`config.mk`:
```
export PLATFORM = ihp-sg13g2
export DESIGN_NAME = hdmi_cfg_sched
export DESIGN_NICKNAME = d
export VERILOG_FILES = /design/src/rtl/hdmi_cfg_sched.sv
export SDC_FILE = /design/constraint.sdc
export NUM_CORES = 1
export LEC_CHECK = 0
export BUFFER_PORTS_ARGS = -buffer_cell sg13g2_buf_2
export CAP_MARGIN = 20
export CORE_ASPECT_RATIO = 1.25
export CORE_UTILIZATION = 45
export DETAILED_ROUTE_END_ITERATION = 7
export HOLD_SLACK_MARGIN = 0.08
export PLACE_DENSITY_LB_ADDON = 0.3
export SETUP_SLACK_MARGIN = 0.2
export SKIP_CTS_REPAIR_TIMING = 1
export SYNTH_ARGS = -nofsm -noshare
export SYNTH_HDL_FRONTEND = slang
export SYNTH_SLANG_ARGS = --single-unit
export TNS_END_PERCENT = 10
```
`constraint.sdc`:
```
create_clock -name clk -period 1.24 [get_ports clk]
set_input_delay 0.062 -clock clk [delete_from_list [all_inputs] [get_ports clk]]
set_output_delay 0.062 -clock clk [all_outputs]
set_load 0.01 [all_outputs]
```
`src/rtl/hdmi_cfg_sched.sv`:
```
// HDMI transmitter config scheduler: startup delay, debounced hot-plug, ten-entry ADV7511 init table, then single-client register writes.
// i2c_valid is registered (+1 cycle after INIT entry or write accept); one transaction in flight, held until i2c_ready; writes are not queued.
module hdmi_cfg_sched #(
  parameter int STARTUP_CYCLES = 50_000_000,
  parameter int HPD_DEBOUNCE   = 1024
) (
  input  logic       clk,
  input  logic       reset_n,
  input  logic       hpd,
  input  logic       wr_valid,
  input  logic [7:0] wr_addr,
  input  logic [7:0] wr_data,
  output logic       wr_ready,
  output logic       i2c_valid,
  output logic [7:0] i2c_addr,
  output logic [7:0] i2c_data,
  input  logic       i2c_ready,
  output logic       cfg_done,
  output logic       busy
);

  localparam int DB_W = (HPD_DEBOUNCE > 1) ? $clog2(HPD_DEBOUNCE) : 1;
  localparam int SU_W = (STARTUP_CYCLES > 1) ? $clog2(STARTUP_CYCLES) : 1;
  localparam logic [DB_W-1:0] DB_LAST  = DB_W'(HPD_DEBOUNCE - 1);
  localparam logic [SU_W-1:0] SU_LAST  = SU_W'(STARTUP_CYCLES - 1);
  localparam logic [3:0]      LAST_IDX = 4'd9;

  typedef enum logic [1:0] {S_STARTUP, S_HPD_WAIT, S_INIT, S_RUN} state_t;

  state_t          state;
  logic [SU_W-1:0] su_cnt;
  logic [3:0]      idx;
  logic            hpd_s1, hpd_s2, hpd_db;
  logic [DB_W-1:0] db_cnt;
  logic            db_flip, hpd_up, hpd_fall;

  function automatic logic [15:0] init_entry(input logic [3:0] i);
    case (i)
      4'd0:    init_entry = 16'h9803;
      4'd1:    init_entry = 16'h9AE0;
      4'd2:    init_entry = 16'h9C30;
      4'd3:    init_entry = 16'h9D61;
      4'd4:    init_entry = 16'hA2A4;
      4'd5:    init_entry = 16'hA3A4;
      4'd6:    init_entry = 16'hE0D0;
      4'd7:    init_entry = 16'hF900;
      4'd8:    init_entry = 16'h1500;
      4'd9:    init_entry = 16'h1630;
      default: init_entry = 16'h0000;
    endcase
  endfunction

  // hpd_up is the level hpd_db takes at this edge, so a drop stops new
  // issues and clears cfg_done in the same cycle hpd_db falls.
  assign db_flip  = (hpd_s2 != hpd_db) && (db_cnt == DB_LAST);
  assign hpd_up   = db_flip ? hpd_s2 : hpd_db;
  assign hpd_fall = db_flip && hpd_db;
  assign busy     = i2c_valid;

  always_ff @(posedge clk or negedge reset_n) begin
    if (!reset_n) begin
      hpd_s1 <= 1'b0;
      hpd_s2 <= 1'b0;
      hpd_db <= 1'b0;
      db_cnt <= '0;
    end else begin
      hpd_s1 <= hpd;
      hpd_s2 <= hpd_s1;
      if (hpd_s2 == hpd_db) begin
        db_cnt <= '0;
      end else if (db_flip) begin
        hpd_db <= hpd_s2;
        db_cnt <= '0;
      end else begin
        db_cnt <= db_cnt + 1'b1;
      end
    end
  end

  always_ff @(posedge clk or negedge reset_n) begin
    if (!reset_n) begin
      state     <= S_STARTUP;
      su_cnt    <= '0;
      idx       <= '0;
      i2c_valid <= 1'b0;
      i2c_addr  <= 8'h00;
      i2c_data  <= 8'h00;
      wr_ready  <= 1'b0;
      cfg_done  <= 1'b0;
    end else begin
      wr_ready <= 1'b0;
      if (hpd_fall) cfg_done <= 1'b0;
      case (state)
        S_STARTUP: begin
          if (su_cnt == SU_LAST) begin
            idx   <= '0;
            state <= hpd_db ? S_INIT : S_HPD_WAIT;
          end else begin
            su_cnt <= su_cnt + 1'b1;
          end
        end
        S_HPD_WAIT: begin
          if (hpd_db) begin
            idx   <= '0;
            state <= S_INIT;
          end
        end
        S_INIT: begin
          if (i2c_valid) begin
            if (i2c_ready) begin
              i2c_valid <= 1'b0;
              if (!hpd_up) begin
                state <= S_HPD_WAIT;
              end else if (idx == LAST_IDX) begin
                cfg_done <= 1'b1;
                state    <= S_RUN;
              end else begin
                idx <= idx + 1'b1;
              end
            end
          end else if (!hpd_up) begin
            state <= S_HPD_WAIT;
          end else begin
            i2c_valid            <= 1'b1;
            {i2c_addr, i2c_data} <= init_entry(idx);
          end
        end
        S_RUN: begin
          if (i2c_valid) begin
            if (i2c_ready) begin
              i2c_valid <= 1'b0;
              wr_ready  <= 1'b1;
              if (!hpd_up) state <= S_HPD_WAIT;
            end
          end else if (!hpd_up) begin
            state <= S_HPD_WAIT;
          end else if (wr_valid) begin
            i2c_valid <= 1'b1;
            i2c_addr  <= wr_addr;
            i2c_data  <= wr_data;
          end
        end
        default: state <= S_STARTUP;
      endcase
    end
  end

endmodule

```
### Yosys cells after proc, flatten, opt, wreduce, memory -nomap -nowiden

Memories as Yosys holds them, arrays and structs flattened.
Index checks and enable logic that the tools add are counted.

* input bits: 21
* memory bits (read-only): 240
* output and inout bits: 20
* flip-flop bits (word level): 64
* memories: 1

* multiplexer cells: 49
* bitwise operators: 1
* eq/ne operators: 21
* reductions and logical operators: 9
* add/subtract/negate cells: 3

Memories
* (no name shown): depth 16, bits a word 15, read ports 1, clocked after memory_dff 0, write ports 0, RTL line 38 `case (i)`

Operator list (number)
* $mux 8: 10
* $pmux 8 s2: 2
* $add 26x1->26 const B: 1
* $eq 26x26->1 const B: 1
* $mux 4: 6
* $mux 10: 2
* $mux 2: 10
* $ne 2x2->1 const B: 10
* $mux 1: 16
* $pmux 4 s3: 1
* $add 10x1->10 const B: 1
* $eq 10x10->1 const B: 1
* $pmux 2 s4: 1
* $reduce_and 7->1: 1
* $ne 3x3->1 const B: 2
* $reduce_and 6->1: 1
* $reduce_and 5->1: 1
* $add 4x1->4 const B: 1
* $eq 2x2->1 const B: 2
* $eq 4x4->1 const B: 1
* $ne 4x4->1 const B: 1
* $reduce_bool 3->1: 1
* $eq 2x1->1 const B: 1
* $logic_and 1x1->1: 2
* 7 further kinds: 7

### Longest topological paths before layout

Gate-level depths: netlist (run 1).

* depth after elaboration: 9
* depth in mapped cells: 9

### Worst setup path after synthesis (run 1)

OpenSTA, ideal clock, no wires.

* kind: flip-flop to flip-flop
* start point: reg db_cnt[0]
* end point: reg i2c_addr[3]
* library setup time: 128 ps
* path buffers: 3
* path slack: -90 ps
* stages on the path, launching flop included: 10
* data arrival time: 1202 ps
* path through: dfrbpq_1 and4_1 buf_2 and4_1 mux2_2 nand4_1 buf_4 buf_4 nand2_1 o21ai_1

* cells in the longest elaborated chain, start to end: 5
* elaborated cells between the ends (all ways): 6
* those cells by class: eq/ne: 3; mux: 1; reduce/logical: 2

RTL lines
* from (decl): RTL line 34 `logic [DB_W-1:0] db_cnt;`
* from (signal assigned): RTL line 75 `db_cnt <= db_cnt + 1'b1;`
* $eq 10x10->1 *: RTL line 55 `assign db_flip = (hpd_s2 != hpd_db) && (db_cnt == DB_LAST);`
* $logic_and 1x1->1 *: RTL line 55
* $mux 1 *
* $ne 2x2->1 (no source line)
* $reduce_and 6->1 (no source line) *
* to (signal assigned): RTL line 125 `{i2c_addr, i2c_data} <= init_entry(idx);`
* to (signal assigned): RTL line 139 `i2c_addr <= wr_addr;`
* to (decl): RTL line 15 `output logic [7:0] i2c_addr,`

Every way passes the cells marked *; elsewhere a longest branch is shown, timed or not.
A chain may end at the register's enable or synchronous reset.

### Worst setup path after layout (run 1)

* start point: reg su_cnt[5]
* end point: reg su_cnt[25]

* cells in the longest elaborated chain, start to end: 3
* elaborated cells between the ends (all ways): 4
* those cells by class: add/sub: 1; eq/ne: 1; bitwise: 1; reduce/logical: 1

RTL lines
* from (decl): RTL line 31 `logic [SU_W-1:0] su_cnt;`
* from (signal assigned): RTL line 99 `su_cnt <= su_cnt + 1'b1;`
* parallel branches: the longest is 3 deep, another holds $add 26x1->26

Parallel ways; which one is timed is not known.

==> flow_summary.toml, run 1 <==
[outcome]
status = "finished with violations"
violations = "max-fanout violations, negative setup slack"

[synthesis]
synthFlopType = "dfrbpq_1"
synth_area_per_cell_sq_um = 18.07
ys_warn_count = 1
yosys_register_bits = 64
yosysMostFrequentCell = "dfrbpq_1"
ys_seq_area_frac = 0.5507
synth_commonest_cells = "dfrbpq_1, nand2_1, nor2_1, xnor2_1, o21ai_1"
ys_types = 30
synthTopCellsByArea = "dfrbpq_1, xnor2_1, nand2_1"
syn-cell-area_sq_um = 5694
synth_top_area_cell = "dfrbpq_1"
syn-num-nets = 336
yosys.area.top_type_share = 0.5507
syn_inst = 315

[placement]
dpl_worst_slack_ns = -0.1099
io_buffers = 40
dpl.hpwl_microns = 7190
gp_congestion = 0.4526

[route]
metal2_length_microns = 5523
dr.pass1.iters = 4
drtIter0Drc = 186
totalWireLength_microns = 9949
top_layer = "Metal4"
wl_metal3_microns = 4264
wl_metal4_microns = 161
via_count = 2691
drcViolationCount = 0
vias_per_cell = 5.762
detail-route-antenna-nets = 0
routedWlPerCell_microns = 21.30

[timing]
skew_ns = 0.003617
relSlewSlack = 0.9125
setup_violations = 14
worst_pin_slew_ns = 0.2195
report.final.slew_viol_count = 0
min_period_ns = 1.317
fmax_mhz = 759.4
hold_ws_ns = 0.1933
drv_fanout = 1
fin_crit_sh = 1.062
rsz0062_at_grt = "true"
hold_violations = 0
timing.final.ws_setup_ns = -0.07688

[cts]
root_buffer = "buf_4"
cts_sinks = 64
cts_tree = "done"
htreeDepth = 4
clkTransAtPathRegs_ns = 0.03
clk-insertion-delay-late_ns = 0.33
clockBufferDepth = 2
cts_made_buffers = 17

[worst_setup_path]
setup.worst_path.start_class = "register"
rrSetupSlack_ns = -0.08
crit_chain = "nand4_1, nor4_2, inv_2, buf_8, nor4_2, nand3_1, xnor2_1"
crit_path_top_delay_cell = "nor4_2"
worstSetupEndpoint = "su_cnt[25]$_DFFE_PN0P_"
arrival_ns = 1.53
cpPeakStageDelay_ns = 0.21
r2r-start = "su_cnt[5]$_DFFE_PN0P_"
endpoint_kind = "register"
cp.depth = 7
cpLargestDelayFamily = "simple AND/OR/NAND/NOR gates"
critPathRequiredTime_ns = 1.45
crit_type = "register to register"
cp_num_buf_inv = 2
path_common_cell = "nor4_2"
worstPathMaxFanout = 4
ff2ff_path_depth = 7
crit_path_start = "su_cnt[5]$_DFFE_PN0P_"
r2r_end = "su_cnt[25]$_DFFE_PN0P_"

[global_route]
grt_pass1_vias = 2580
grt_pass1_wl_microns = 15470
grt-ovfl-total = 0
antenna_found_initial = 0
grt_start_max_net_pins = 17
grt_usage = 0.06231

[cells_and_area]
drive_above_1_share = 0.2355
areaGrowthSynthToFinish_pct = 31.58
fin_nets = 475
diodes = 0

[die]
die_h_microns = 160.8
initial_core_util = 0.4692
die-area_sq_um = 21800
n_tap_cell = 0
num_rows = 32
fp.dieW_microns = 135.6
io_pins = 41
core-area_sq_um = 12130

[pwr]
p_clk_frac = 0.372
p_leak_nw = 346.6
seq_power_share = 0.604
ir_drop_mv = 4.847
p_sw_uw = 657.5
power_density_nw_per_um2 = 614.7
p_int_mw = 3.947
power_frac_comb = 0.024
p_sw_frac = 0.1428

[job]
cap_viol_max_count = 0

[hold_path]
min_path_type = "input port to register"
-- per-stage QoR --
stage | power (mW) | cells | util | area, sq um | setup TNS [ns]
4_1_cts | 4.601 | 446 | 0.5769 | 7000 | -1.320
6_report | 4.605 | 467 | 0.6174 | 7492 | -0.3366
2_1_floorplan | 2.822 | 315 | - | 5719 | -0.05990
3_3_place_gp | 2.883 | 414 | 0.5356 | 6499 | -0.3223
3_5_place_dp | 2.884 | 414 | 0.5356 | 6499 | -0.8213
5_1_grt | 4.746 | 467 | 0.6174 | 7492 | -2.988
-- per-layer routing --
metal / up-vias / GRT usage
Metal5: - / 0
Metal4: 0 / 0
Metal3: 45 / 0.09568
Metal2: 1210 / 0.1595
Metal1: 1436 / -
-- cells in the final DEF (no fill, tap or decap), types with 9 or more instances in the layout --
cell	count
buf_1	66
dfrbpq_1	60
buf_2	56
nand2_1	31
xnor2_1	29
nor2_1	28
buf_8	21
o21ai_1	19
dlygate4sd3_1	19
xor2_1	14
a21oi_1	12
a22oi_1	11
nand3_1	10
inv_1	10
nand4_1	9
nand2_2	9
-- worst min path at each step --
stage          startpoint               end  slack [ns]  cells after the start
6_report              hpd  hpd_s1$_DFF_PN0_        0.19                      2
5_1_grt               hpd  hpd_s1$_DFF_PN0_        0.17                      2
4_1_cts               hpd  hpd_s1$_DFF_PN0_       -0.20                      1
3_5_place_dp          hpd  hpd_s1$_DFF_PN0_        0.15                      1
3_3_place_gp          hpd  hpd_s1$_DFF_PN0_        0.15                      1
2_1_floorplan         hpd  hpd_s1$_DFF_PN0_        0.09                      0
-- logic make-up (layout without fill, tap and decap cells) --
family / after synthesis / after routing / share of synthesized area
xor+xnor: 43 / 43 / 0.1096
flops: 64 / 64 / 0.5507
buf+inv: 26 / 178 / 0.04111
mux: 1 / 1 / 0.003506
simple gates: 132 / 132 / 0.2072
compound gates: 49 / 49 / 0.08789
-- state kept, by name, indices dropped and copies added, names as in the netlist, 2 cells and up --
| name | flops |
|---|---|
| db_cnt | 10 |
| i2c_addr | 8 |
| i2c_data | 8 |
| idx | 4 |
| state | 2 |
| su_cnt | 26 |
-- worst reg2reg max path, delay by kind of cell, from the launching register on --
family | cells | stage delay [ns]
flops | 1 | 0.19
simple gates | 4 | 0.70
buf+inv | 2 | 0.19
xor+xnor | 1 | 0.12
-- layout make-up --
| type | count | area (sq um) |
|---|---|---|
| fillers | 587 | 4643 |
| flip-flops and latches | 64 | 3143 |
| multi-input cells | 225 | 2422 |
| repair buffers | 135 | 1364 |
| clock buffers | 32 | 500.8 |
| inverters | 11 | 61.69 |
-- power groups by stage --
stage	sequential (mW)	clock [mW]	combinational, mW
after global routing	2.78	1.85	0.120
final	2.78	1.71	0.110
after detailed placement	2.81	0	0.0745
after global placement	2.81	0	0.0733
after CTS	2.78	1.75	0.0746
after floorplan	2.81	0	0.00886
No activity file was read; power rests on OpenSTA's default activity.
==> run 2, diff against run 1 <==
==> constraint.sdc (replaced) <==
create_clock -name clk -period 1.55 [get_ports clk]
set_input_delay 0.0775 -clock clk [delete_from_list [all_inputs] [get_ports clk]]
set_output_delay 0.0775 -clock clk [all_outputs]
set_load 0.01 [all_outputs]
==> flow_summary.toml, run 2 (synthesized netlist as in run 1, its figures left out) <==
[pwr]
ir_drop_mv = 6.388
p_leak_nw = 370.4
p_sw_frac = 0.1324
power_density_nw_per_um2 = 502.3
p_clk_frac = 0.341
seq_power_share = 0.635
power_frac_comb = 0.024
p_int_mw = 3.048
p_sw_uw = 465.4

[global_route]
antenna_found_initial = 0
grt_pass1_wl_microns = 14380
grt_usage = 0.05815
grt-ovfl-total = 0
grt_start_max_net_pins = 17
grt_pass1_vias = 2456

[cells_and_area]
max_flop_register = "su_cnt"
seq_area_sq_um = 3148
largest_reg_flops = 26
areaGrowthSynthToFinish_pct = 22.85
fillCellCount = 622
drive_above_1_share = 0.1859
layout_common_cells = "dfrbpq_1, buf_2, buf_1"
multi_input_area_sq_um = 2333
diodes = 0
final_common_cell = "dfrbpq_1"
final_util = 0.5764
reg.largest.list = "su_cnt: 26 flops, db_cnt: 10 flops"
fin_nets = 448

[placement]
gp_congestion = 0.4543
io_buffers = 40
dpl.hpwl_microns = 6873
dpl_worst_slack_ns = 0.06761

[worst_setup_path]
worstPathMaxFanout = 5
cp_num_buf_inv = 1
crit_chain = "and4_2, nand3_1, or3_1, nor4_2, buf_1, xor2_1"
setup.worst_path.start_class = "register"
cpPeakStageDelay_ns = 0.23
crit_type = "register to register"
endpoint_kind = "register"
cpLargestDelayFamily = "simple AND/OR/NAND/NOR gates"
arrival_ns = 1.58
critPathRequiredTime_ns = 1.74
crit_path_top_delay_cell = "dfrbpq_1"

[die]
core-area_sq_um = 12130
n_tap_cell = 0
fp.dieW_microns = 135.6
num_rows = 32
io_pins = 41
die_h_microns = 160.8
initial_core_util = 0.4692
die-area_sq_um = 21800

[timing]
worst_pin_slew_ns = 0.2261
rsz0062_at_grt = "true"
timing.final.ws_setup_ns = 0.1627
min_period_ns = 1.387
hold_ws_ns = 0.1477
report.final.slew_viol_count = 0
skew_ns = 0.008796
drv_fanout = 1
fmax_mhz = 720.8
relSlewSlack = 0.9098
setup_violations = 0
fin_crit_sh = 0.8950
hold_violations = 0
tns_ns = 0

[cts]
root_buffer = "buf_4"
cts_made_buffers = 17
cts_sinks = 64
clockBufferDepth = 2
clk-insertion-delay-late_ns = 0.33
htreeDepth = 4
cts_tree = "done"
clkTransAtPathRegs_ns = 0.03

[outcome]
violations = "max-fanout violations"
status = "finished with violations"

[route]
via_count = 2532
totalWireLength_microns = 9546
dr.pass1.iters = 4
detail-route-antenna-nets = 0
drcViolationCount = 0
vias_per_cell = 5.958
drtIter0Drc = 111
routedWlPerCell_microns = 22.46

[job]
cap_viol_max_count = 0

[hold_path]
min_path_type = "input port to register"
## run 2: cell types whose count changed in the layout (fill, tap and decap cells not counted), moves of 5 or more
cell     change
buf_2       -11
buf_1       -25
nand2_2      -9
nand2_1      +9
buf_8        -5
## run 2: worst min-delay path: stages
cell	delay [ns]
buf_2	0.06
nand2b_1	0.08
nand4_1	0.06
buf_2	0.11
nand2_1	0.05
## run 2: area by class of cell
class                   count  area share
inverters                  11    0.008820
multi-input cells         225      0.3336
repair buffers            108      0.1515
clock buffers              17     0.05603
flip-flops and latches     64      0.4501
## run 2: power groups by stage
stage	clock (mW)	sequential (mW)	combinational [mW]
after global placement	0	2.25	0.0552
after global routing	1.30	2.23	0.0915
after detailed placement	0	2.25	0.0548
final	1.20	2.23	0.0841
after CTS	1.23	2.23	0.0551
after floorplan	0	2.25	0.00707
## run 2: stage by stage
stage                     total power, mW  cells  cell area (sq um)
after global routing                3.619    425               6995
after CTS                           3.512    393               6539
after global placement              2.303    376               6147
after detailed placement            2.303    376               6147
after floorplan                     2.256    315               5694
final                               3.514    425               6995
## run 2: metal layers
layer   up-vias  routed length (microns)  global-route usage
Metal5        -                        0                   0
Metal1     1362                        -                   -
Metal3       48                     4030             0.09153
Metal2     1122                     5283              0.1461
Metal4        0                      233                   0
## run 2: worst paths after layout
check / from / cells past startpoint / slack, ns / end
min in group asynchronous: reset_n / 2 / 0.36 / i2c_addr[4]$_DFFE_PN0P_
worst max-delay path: su_cnt[12]$_DFFE_PN0P_ / 6 / 0.16 / su_cnt[19]$_DFFE_PN0P_
worst min-delay path: wr_valid / 5 / 0.15 / busy$_DFFE_PN0P_
max in group asynchronous: reset_n / 4 / 0.69 / su_cnt[0]$_DFFE_PN0P_
worst min register to register: hpd_s1$_DFF_PN0_ / 0 / 0.20 / hpd_s2$_DFF_PN0_
worst max register to register: su_cnt[12]$_DFFE_PN0P_ / 6 / 0.16 / su_cnt[19]$_DFFE_PN0P_
